[config.mk]
export PLATFORM = ihp-sg13g2
export DESIGN_NAME = muldiv_unit
export DESIGN_NICKNAME = d
export VERILOG_FILES = /design/src/rtl/muldiv_unit.sv
export SDC_FILE = /design/constraint.sdc
export NUM_CORES = 1
export LEC_CHECK = 0
export ABC_AREA = 1
export ABC_CLOCK_PERIOD_IN_PS = 5150
export BUFFER_PORTS_ARGS = -buffer_cell sg13g2_buf_2
export CAP_MARGIN = 20
export CORE_UTILIZATION = 55
export DETAILED_ROUTE_END_ITERATION = 12
export PLACE_DENSITY = 0.76
export SYNTH_ARGS = -nofsm -noshare
export SYNTH_HDL_FRONTEND = slang
export SYNTH_SLANG_ARGS = --single-unit
[constraint.sdc]
create_clock -name clk -period 5.15 [get_ports clk]
set_clock_uncertainty 0.15 [all_clocks]
set_input_delay 0.515 -clock clk [delete_from_list [all_inputs] [get_ports clk]]
set_output_delay 0.515 -clock clk [all_outputs]
set_load 0.005 [all_outputs]
[src/rtl/muldiv_unit.sv]
// Iterative unsigned multiply/divide unit with HI/LO result registers.
// One shift-add (multu) or restoring shift-subtract (divu) step per cycle.
module muldiv_unit #(
  parameter int WIDTH = 32,
  parameter int CNT_W = 7
) (
  input  logic             clk,
  input  logic             rst,
  input  logic             start,
  input  logic [1:0]       op,
  input  logic [WIDTH-1:0] a,
  input  logic [WIDTH-1:0] b,
  output logic             busy,
  output logic             done,
  output logic [WIDTH-1:0] hi,
  output logic [WIDTH-1:0] lo,
  output logic             dbz
);

  typedef enum logic [1:0] {IDLE, MUL, DIV, FIN} state_t;

  state_t           state, state_n;
  logic [CNT_W-1:0] cnt;
  logic [WIDTH-1:0] opnd, acc, sh, acc_n, sh_n;
  logic [WIDTH:0]   mul_sum, div_trial, div_diff;
  logic             last;

  // acc/sh hold {product upper, multiplier} in MUL and {remainder, dividend} in DIV,
  // so both operations end with hi=acc and lo=sh.
  always_comb begin
    mul_sum   = {1'b0, acc} + (sh[0] ? {1'b0, opnd} : '0);
    div_trial = {acc, sh[WIDTH-1]};
    div_diff  = div_trial - {1'b0, opnd};
    acc_n     = acc;
    sh_n      = sh;
    if (state == MUL) begin
      acc_n = mul_sum[WIDTH:1];
      sh_n  = {mul_sum[0], sh[WIDTH-1:1]};
    end else if (state == DIV) begin
      if (!div_diff[WIDTH]) begin
        acc_n = div_diff[WIDTH-1:0];
        sh_n  = {sh[WIDTH-2:0], 1'b1};
      end else begin
        acc_n = div_trial[WIDTH-1:0];
        sh_n  = {sh[WIDTH-2:0], 1'b0};
      end
    end
  end

  assign last = (cnt == CNT_W'(WIDTH - 1));

  always_comb begin
    state_n = state;
    case (state)
      IDLE: begin
        if (start) begin
          if (op == 2'b00)      state_n = MUL;
          else if (op == 2'b01) state_n = (b == '0) ? FIN : DIV;
        end
      end
      MUL, DIV: if (last) state_n = FIN;
      FIN:      state_n = IDLE;
      default:  state_n = IDLE;
    endcase
  end

  always_ff @(posedge clk) begin
    if (rst) state <= IDLE;
    else     state <= state_n;
  end

  // hi/lo change only on moves, divide-by-zero, or the final iteration edge.
  always_ff @(posedge clk) begin
    if (rst) begin
      cnt  <= '0;
      opnd <= '0;
      acc  <= '0;
      sh   <= '0;
      hi   <= '0;
      lo   <= '0;
      dbz  <= 1'b0;
    end else begin
      case (state)
        IDLE: begin
          if (start) begin
            case (op)
              2'b00: begin
                opnd <= a;
                acc  <= '0;
                sh   <= b;
                cnt  <= '0;
                dbz  <= 1'b0;
              end
              2'b01: begin
                if (b == '0) begin
                  hi  <= a;
                  lo  <= '1;
                  dbz <= 1'b1;
                end else begin
                  opnd <= b;
                  acc  <= '0;
                  sh   <= a;
                  cnt  <= '0;
                  dbz  <= 1'b0;
                end
              end
              2'b10:   hi <= a;
              default: lo <= a;
            endcase
          end
        end
        MUL, DIV: begin
          acc <= acc_n;
          sh  <= sh_n;
          cnt <= cnt + CNT_W'(1);
          if (last) begin
            hi <= acc_n;
            lo <= sh_n;
          end
        end
        default: ;
      endcase
    end
  end

  assign busy = (state == MUL) || (state == DIV);
  assign done = (state == FIN);

endmodule

==> reports/results.ini, run 1 <==
[floorplanning]
dieWidth_um = 239
num_rows = 53
taps = 0
start_util = 0.563
ios = 136
die_h_um = 239
dieArea_um2 = 57300
core_area_um2 = 40900

[routing]
wl_um = 54700
num_vias = 13043
first_pass_iters = 7
drc = 0
vias_per_cell = 6.05
drt_first_iter_violations = 984
antenna_left = 0
avgRoutedWirePerCell_um = 25.3

[global_routing]
grt_pass1_vias = 12741
grt_max_degree = 17
grt_usage = 0.125
grt.overflow.total = 0
grt_pass1_wl_um = 83800
grt_antenna_before_repair = 0

[cells_and_area]
layout_commonest_cell = a21oi_1
multi_input_area_um2 = 11900
mostFrequentLayoutCells = a21oi_1, o21ai_1, nand2_1, inv_1
final-seq-area_um2 = 8330
nNetsFinal = 2218
final_area_um2 = 26400
area_growth_pct = 14.7
fill_cells = 2222
final_layout_size_suffix_gt1_frac = 0.153
diodes = 0

[setup_path]
slowest_stage = buf_1
crit_family = simple AND/OR/NAND/NOR gates
critPathRequiredTime_ns = 5.24
start_kind = flip-flop
crit_fanout = 8
cp-end-kind = flip-flop
r2r_slack_ns = 1.13
cpPeakStageDelay_ns = 0.28
cpMostUsedCell = nand2_2
worst-path-buf-inv = 4
critPathArrivalTime_ns = 4.10
critPathKind = reg -> reg

[sta]
tns_ns = 0
finalHoldViolCount = 0
period_needed_ns = 4.02
period_share = 0.780
worst_slew_pin_slew_ns = 0.414
max_slew_margin = 0.835
drv_fanout = 1
slew_violations = 0
rsz0062_at_grt = no
fmax_mhz = 249
finalSetupViolCount = 0

[yosys]
synth_ff_type = dfrbpq_1
synth_seq_cells = 170
syn_inst = 1764
synth_area_leaders = dfrbpq_1, a21oi_1, o21ai_1
syn_area_um2 = 23000
synth_cell_types = 37
yosysWarnings = 1
yosys.area.top_type = dfrbpq_1
synth_top_area_frac = 0.362
yosysSeqAreaShare = 0.362
avgSynthCellArea_um2 = 13.0

[outcome]
status = complete, but fails checks
violations = fanout limit

[clocking]
cts_tree = built
cts_resized = 0
cts_inserted_buffers = 49
holdBufCountCts = 0
cts.clk_slew.worst_paths_ns = 0.03
cts_root_buffer = buf_8
cts_setup_buffers = 0
clkSinkCount = 170
insertion_delay_ns = 0.37
htreeDepth = 5
cts.path.max_buffers = 3

[placed_design]
io_buffers = 135
dpl_cell_area_um2 = 24800
hpwl_um = 44500
place_congestion = 0.539

[power_and_ir_drop]
p_per_area_nw_per_um2 = 244
ir_worst_vdd_mv = 5.57
power.static_leakage_nw = 1040

[worst_hold_path]
hold_class = reg -> reg

[job]
cap_violations = 0

[per-stage QoR]
step | power, W | cells | util | hold slack, ns | setup WS, ns
after floorplan | 0.00457 | 1933 | - | 0.125 | 2.20
after global placement | 0.00493 | 2098 | 0.607 | 0.142 | 1.38
after detailed placement | 0.00499 | 2098 | 0.607 | 0.147 | 1.22
after CTS | 0.00639 | 2157 | 0.645 | 0.156 | 1.20
after global routing | 0.00679 | 2157 | 0.645 | 0.170 | 0.765
final | 0.00643 | 2157 | 0.645 | 0.153 | 1.13
[final cells by class]
class / instances / area share
Clock buffer: 49 / 0.0570
Clock inverter: 10 / 0.00206
Inverter: 178 / 0.0411
Multi-Input combinational cell: 1307 / 0.453
Sequential cell: 170 / 0.316
Tie cell: 170 / 0.0468
Timing Repair Buffer: 273 / 0.0844
[state kept, by name (all words and copies together), names as in the netlist]
| signal | count |
|---|---|
| acc | 32 |
| hi | 32 |
| lo | 32 |
| opnd | 32 |
| sh | 32 |
| dbz | 1 |
| cnt | 7 |
| state | 2 |
[path summary, 6_finish.rpt]
path,start,endpoint,depth (start not counted)
worst max register to register,opnd[0],acc[6],40
worst min-delay path,acc[20],acc[20],2
worst min register to register,acc[20],acc[20],2
worst max-delay path,opnd[0],acc[6],40
[tightest hold or removal path, cell delays in order, from the launching register on]
cell and delay (ns):
dfrbpq_1 0.17, nand2_1 0.04, a21oi_1 0.05
[cell usage after synthesis, drive strengths merged (7+ instances only)]
cell	count
nand2	285
dfrbpq	170
and2	7
nand4	34
nor2	163
a21oi	310
buf	105
nor2b	37
xor2	9
nor4	8
nand2b	51
inv	178
nor3	38
nand3	47
o21ai	246
a22oi	29
xnor2	29
[per-layer routing]
metal / routed length [um] / vias to the layer above / global-route usage / share of wire
Metal1: - / 6621 / - / -
Metal2: 26600 / 5937 / 0.299 / 0.49
Metal3: 25500 / 479 / 0.208 / 0.47
Metal4: 2500 / 6 / 0 / 0.046
Metal5: 40 / - / 0 / 0.00073
[report_power, final]
part	internal (W)	switching (W)
combinational	0.000869	0.00179
sequential	0.00224	0.000145
clock	0.000927	0.000459
[cells by family after synthesis]
logic type,count (synthesis),synth area share
other,1,0.000316
AOI/OAI and AO/OA,590,0.241
DFF,170,0.362
buffers and inverters,286,0.118
and+or+nand+nor,679,0.255
xor gates and xnor gates,38,0.0240
Note: power is estimated with default switching activity, not from simulation.
==> inputs of run 2 (changes only) <==
Settings changed: ABC_AREA 1 to 0, ABC_CLOCK_PERIOD_IN_PS 5150 to 4200, PLACE_DENSITY 0.76 to 0.75.
Clock period 5.15 ns to 4.2 ns, I/O delays scaled along.
==> run 2 against run 1 <==
  * The run still ends with fanout limit unresolved
  * Combinational power shrank 47%
  * Synthesized area grew 23%
  * Sequential share of layout area shrank 5.3 points
  * Flip-flop and latch count is the same
  * Non-clock buffer count grew 94
  * Critical endpoint is now hi[3]
==> reports/results.ini, run 2 <==
[outcome]
status = complete, but fails checks
violations = fanout limit

[cells_and_area]
nNetsFinal = 2628  ; +18%
final_area_um2 = 31600  ; +20%
layout.cells.non_filler = 2567  ; +19%
area_growth_pct = 11.7
final_layout_size_suffix_gt1_frac = 0.0771  ; -0.0759
layout_commonest_cell = o21ai_1
diodes = 0  ; unchanged
mostFrequentLayoutCells = o21ai_1, buf_1, nand2_1, nor2_1, a21oi_1
utilization = 0.626  ; -0.0190

[sta]
drv_fanout = 1  ; unchanged
period_needed_ns = 3.62  ; -0.395 ns
slew_violations = 0  ; unchanged
tns_ns = 0  ; unchanged
rsz0062_at_grt = no
fmax_mhz = 276  ; +11%
finalSetupViolCount = 0  ; unchanged
max_slew_margin = 0.757  ; -0.0773
finalHoldViolCount = 0  ; unchanged
worst_slew_pin_slew_ns = 0.608  ; +0.194 ns
period_share = 0.863  ; +0.0825

[setup_path]
critPathRequiredTime_ns = 4.28  ; -0.96 ns
cp-end-kind = flip-flop
rr_startpoint = acc[4]
crit_fanout = 8  ; unchanged
critPathLaunch = acc[4]
critPathArrivalTime_ns = 3.70  ; -0.40 ns
critPathKind = reg -> reg
start_kind = flip-flop

[clocking]
cts.clk_slew.worst_paths_ns = 0.03  ; about the same
cts_inserted_buffers = 49  ; unchanged
cts_setup_buffers = 0  ; unchanged
cts_resized = 0  ; unchanged
insertion_delay_ns = 0.37  ; about the same
cts_tree = built
cts.path.max_buffers = 3  ; unchanged
clkSinkCount = 170  ; unchanged
htreeDepth = 5  ; unchanged
holdBufCountCts = 0  ; unchanged
cts_root_buffer = buf_8

[power_and_ir_drop]
power_switching_w = 0.00153  ; -36%
p_per_area_nw_per_um2 = 177  ; -27%
p_clk_frac = 0.306  ; +0.090
swShare = 0.273  ; -0.0985
pwr-share-seq = 0.445  ; +0.074
power.static_leakage_nw = 1330  ; +28%
p_int_w = 0.00408  ; +0.98%
ir_worst_vdd_mv = 3.61  ; -35%
combPwrFrac = 0.249  ; -0.164

[yosys]
synth_top_area_frac = 0.294  ; -0.0682
yosys.area.top_type = dfrbpq_1
synth_most_common_cell = o21ai_1
avgSynthCellArea_um2 = 12.5  ; -3.8%
yosysWarnings = 1  ; unchanged
synth_common_cells = o21ai_1, buf_1, nand2_1
yosysSeqAreaShare = 0.294  ; -0.0682
synth_seq_cells = 170  ; unchanged
synth_ff_type = dfrbpq_1
synth_area_leaders = dfrbpq_1, o21ai_1, mux2_1
synth_cell_types = 36  ; -2.7%
syn_inst = 2258  ; +28%
syn_area_um2 = 28300  ; +23%

[global_routing]
grt_usage = 0.130  ; +0.00526
grt_pass1_wl_um = 107000  ; +28%
gr-usage-metal2 = 0.310  ; +0.0108
metal4_usage = 0.00879  ; +0.00879
grt.overflow.total = 0  ; unchanged
grt_antenna_before_repair = 0  ; unchanged
top_usage_layer = Metal2
grt_pass1_vias = 16136  ; +27%
grt_max_degree = 17  ; unchanged
grtUsagemetal3 = 0.211  ; +0.00295

[floorplanning]
core_area_um2 = 50500  ; +24%
dieArea_um2 = 68600  ; +20%
dieWidth_um = 262  ; +9.4%
taps = 0  ; unchanged
ios = 136  ; unchanged
die_h_um = 262  ; +9.4%
num_rows = 59  ; +11%
start_util = 0.561  ; -0.00202

[routing]
antenna_left = 0  ; unchanged
wl_um = 69100  ; +26%
drc = 0  ; unchanged
vias_per_cell = 6.51  ; +7.7%
first_pass_iters = 5  ; -2
num_vias = 16712  ; +28%
avgRoutedWirePerCell_um = 26.9  ; +6.2%
drt_first_iter_violations = 1282  ; +30%

[job]
cap_violations = 0  ; unchanged

[placed_design]
place_congestion = 0.530  ; -1.7%
dp_cells = 2508  ; +20%
hpwl_um = 55600  ; +25%
dpl_cell_area_um2 = 30100  ; +21%
io_buffers = 135  ; unchanged

[worst_hold_path]
hp-start = hi[30]
hold_class = reg -> reg

## run 2: per-stage QoR
stage | total power [W] | hold slack (ns) | worst slack [ns]
after floorplan | 0.00357 | 0.130 | 1.68
after global placement | 0.00383 | 0.143 | 0.791
after detailed placement | 0.00387 | 0.147 | 0.661
after CTS | 0.00558 | 0.154 | 0.635
after global routing | 0.00584 | 0.171 | 0.182
final | 0.00561 | 0.156 | 0.577
## run 2: final timing paths
check,depth (start not counted),slack (ns),endpoint
max,16,0.58,hi[3]
min reg2reg,2,0.16,hi[30]
min,2,0.16,hi[30]
max reg2reg,16,0.58,hi[3]
## run 2: logic make-up after synthesis
group | count (synthesis) | synth area share
AOI/OAI and AO/OA | 684 | 0.240
DFF | 170 | 0.294
muxes | 108 | 0.0692
buffers and inverters | 377 | 0.101
other | 1 | 0.000256
and+or+nand+nor | 839 | 0.255
xor gates and xnor gates | 79 | 0.0405
## run 2: power by group through the flow
stage          registers (W)  clock network [W]  logic (W)
3_5_place_dp         0.00251                  0    0.00136
4_1_cts              0.00250            0.00172    0.00137
3_3_place_gp         0.00251                  0    0.00132
6_report             0.00250            0.00172    0.00140
2_1_floorplan        0.00244                  0    0.00113
5_1_grt              0.00251            0.00180    0.00153
## run 2: worst max-delay path: stages, from the launching register on
cell and delay [ns]:
dfrbpq_1 0.25, buf_1 0.19, nor2b_2 0.09, nor4_2 0.16, a221oi_1 0.16, o21ai_1 0.18, a221oi_1 0.21, o21ai_1 0.20
nand3_1 0.17, o21ai_1 0.24, nor2_2 0.10, nor4_2 0.51, buf_1 0.23, buf_2 0.19, mux2_1 0.19, a221oi_1 0.13
a221oi_1 0.13
## run 2: layer usage
layer,part of all wire,wire length (um),up-vias
Metal2,0.47,32800,7623
Metal5,0.00072,50,-
Metal3,0.46,31500,784
Metal4,0.068,4710,7
Metal1,-,-,8298
## run 2: cell type report
class / instances / area [um2]
Sequential cell: 170 / 8330
Multi-Input combinational cell: 1710 / 17100
Clock inverter: 10 / 54.4
Clock buffer: 49 / 1500
Tie cell: 170 / 1230
Inverter: 91 / 495
Fill cell: 2771 / 18900
Timing Repair Buffer: 367 / 2910
==> inputs of run 3 (changes only) <==
Settings changed: CORE_MARGIN set to 22, GPL_TIMING_DRIVEN set to 0.
==> run 3 against run 2 <==
  * The flow still finishes with violations (fanout limit)
  * Global-route usage increased by 2.3 points
  * Total power increased by 5.1%
  * Register-to-register slack got worse by 0.43 ns
  * Critical path depth increased by 2
  * Critical endpoint unchanged
  * Highest routed layer unchanged
==> reports/results.ini, run 3 (synthesis gave the netlist of run 2 again) <==
[floorplanning]
core_area_um2 = 50500  ; unchanged
num_rows = 59  ; unchanged
ios = 136  ; unchanged
taps = 0  ; unchanged
dieArea_um2 = 73400  ; +7.0%
die_h_um = 271  ; +3.4%
start_util = 0.561  ; unchanged
dieWidth_um = 271  ; +3.4%

[clocking]
cts_tree = built
cts.clk_slew.worst_paths_ns = 0.03  ; about the same
insertion_delay_ns = 0.37  ; about the same
htreeDepth = 5  ; unchanged
cts_inserted_buffers = 49  ; unchanged
cts.path.max_buffers = 3  ; unchanged
cts_root_buffer = buf_8
clkSinkCount = 170  ; unchanged
holdBufCountCts = 0  ; unchanged

[routing]
first_pass_iters = 5  ; unchanged
route.metal3.wl_um = 36600  ; +16%
drt_first_iter_violations = 2064  ; +61%
drc = 0  ; unchanged
avgRoutedWirePerCell_um = 31.7  ; +18%
vias_per_cell = 6.76  ; +3.8%
wl_um = 87600  ; +27%
num_vias = 18662  ; +12%
route.metal4.wl_um = 10900  ; +130%
antenna_left = 0  ; unchanged
metal2Wirelength_um = 39900  ; +22%

[worst_hold_path]
worst_hold_path.num_cells = 2  ; unchanged
hp-start = hi[26]
hold_class = reg -> reg
worstHoldEndpoint = hi[26]

[sta]
whs_ns = 0.156  ; +0.000536 ns
tns_ns = 0  ; unchanged
rsz0062_at_grt = no
finalHoldViolCount = 0  ; unchanged
max_slew_margin = 0.817  ; +0.0598
fmax_mhz = 246  ; -11%
finalSetupViolCount = 0  ; unchanged
period_needed_ns = 4.06  ; +0.435 ns
worst_slew_pin_slew_ns = 0.458  ; -0.150 ns
drv_fanout = 1  ; unchanged
period_share = 0.966  ; +0.104
slew_violations = 0  ; unchanged

[cells_and_area]
fill_cells = 2762  ; -0.32%
layout.cells.non_filler = 2761  ; +7.6%
nNetsFinal = 2822  ; +7.4%
final_layout_size_suffix_gt1_frac = 0.0782  ; +0.00110
area_growth_pct = 17.5
mostFrequentLayoutCells = buf_1, o21ai_1, nand2_1, nor2_1, a21oi_1
diodes = 0  ; unchanged
layout_commonest_cell = buf_1
final-seq-area_um2 = 8330  ; unchanged
final_area_um2 = 33300  ; +5.2%
multi_input_area_um2 = 17100  ; unchanged

[placed_design]
dp_cells = 2702  ; +7.7%
place_congestion = 0.536  ; +1.2%
dpl_cell_area_um2 = 31700  ; +5.5%
hpwl_um = 71800  ; +29%
io_buffers = 103  ; -24%

[global_routing]
grt.overflow.total = 0  ; unchanged
grt_pass1_wl_um = 128000  ; +20%
grt_pass1_vias = 17315  ; +7.3%
grt_antenna_before_repair = 0  ; unchanged
grt_max_degree = 17  ; unchanged
grt_usage = 0.153  ; +0.0233

[power_and_ir_drop]
power.static_leakage_nw = 1230  ; -7.4%
ir_worst_vdd_mv = 6.36  ; +76%
p_per_area_nw_per_um2 = 177  ; -0.10%

[setup_path]
worstReg2RegEnd = hi[3]
rr_startpoint = sh[0]
critPathRequiredTime_ns = 4.27  ; about the same
crit_fanout = 8  ; unchanged
critPathArrivalTime_ns = 4.13  ; +0.43 ns
start_kind = flip-flop
cp-end-kind = flip-flop
r2r_slack_ns = 0.14  ; -0.43 ns
rr_worst_depth = 18  ; +2
critPathKind = reg -> reg

[outcome]
violations = fanout limit
status = complete, but fails checks

[job]
cap_violations = 0  ; unchanged

[run 3: cell count changes in the layout (fill, tap and decap cells not counted)]
cell	before	now
buf_1	231	407
buf_8	33	40
buf_4	0	6
buf_2	136	139
buf_16	16	18
[run 3: timing repair]
item,in CTS,in global routing
endpoints found under the setup margin,0,10
setup buffers,0,0
hold endpoints to repair,0,0
resized for setup,0,1
[run 3: worst max-delay path, stage by stage, from the launching register on]
cell      delay (ns)
dfrbpq_1        0.19
buf_4           0.11
buf_1           0.19
buf_2           0.16
buf_1           0.22
buf_2           0.15
buf_1           0.25
buf_2           0.18
buf_1           0.18
buf_1           0.17
buf_1           0.28
buf_1           0.24
buf_2           0.24
buf_1           0.20
buf_1           0.29
nand2_1         0.12
xnor2_1         0.12
a221oi_1        0.29
a221oi_1        0.17
[run 3: routing by layer]
metal | track usage | up-vias | part of all wire
Metal5 | 0 | - | 0.0032
Metal1 | - | 8699 | -
Metal3 | 0.229 | 1351 | 0.42
Metal2 | 0.382 | 8568 | 0.45
Metal4 | 0.0203 | 44 | 0.12
[run 3: final cells by class]
type                       instances  area share
tie                              170      0.0371
clock inverter                    10     0.00164
timing repair buffer             275      0.0656
multi-input combinational       1710       0.514
inverter                          91      0.0149
sequential                       170       0.250
buffer                           286      0.0713
clock buffer                      49      0.0452
[run 3: worst max-delay path by stage]
stage / to / start / cells past startpoint
6_report: hi[3] / sh[0] / 18
5_1_grt: acc[12] / sh[0] / 18
4_1_cts: hi[3] / sh[0] / 18
3_5_place_dp: hi[8] / sh[0] / 18
3_3_place_gp: acc[7] / opnd[0] / 17
2_1_floorplan: hi[30] / opnd[5] / 18
[run 3: report_power, final]
part           total (W)  internal (W)  switching [W]
combinational    0.00172      0.000663        0.00105
clock            0.00174       0.00114       0.000601
sequential       0.00244       0.00239      0.0000510
[run 3: per-stage QoR]
stage	setup slack, ns	total power, W	util
after floorplan	1.68	0.00357	-
after global placement	1.05	0.00397	0.603
after detailed placement	0.0938	0.00411	0.628
after CTS	0.0675	0.00584	0.659
after global routing	0.0000644	0.00610	0.659
final	0.142	0.00590	0.659
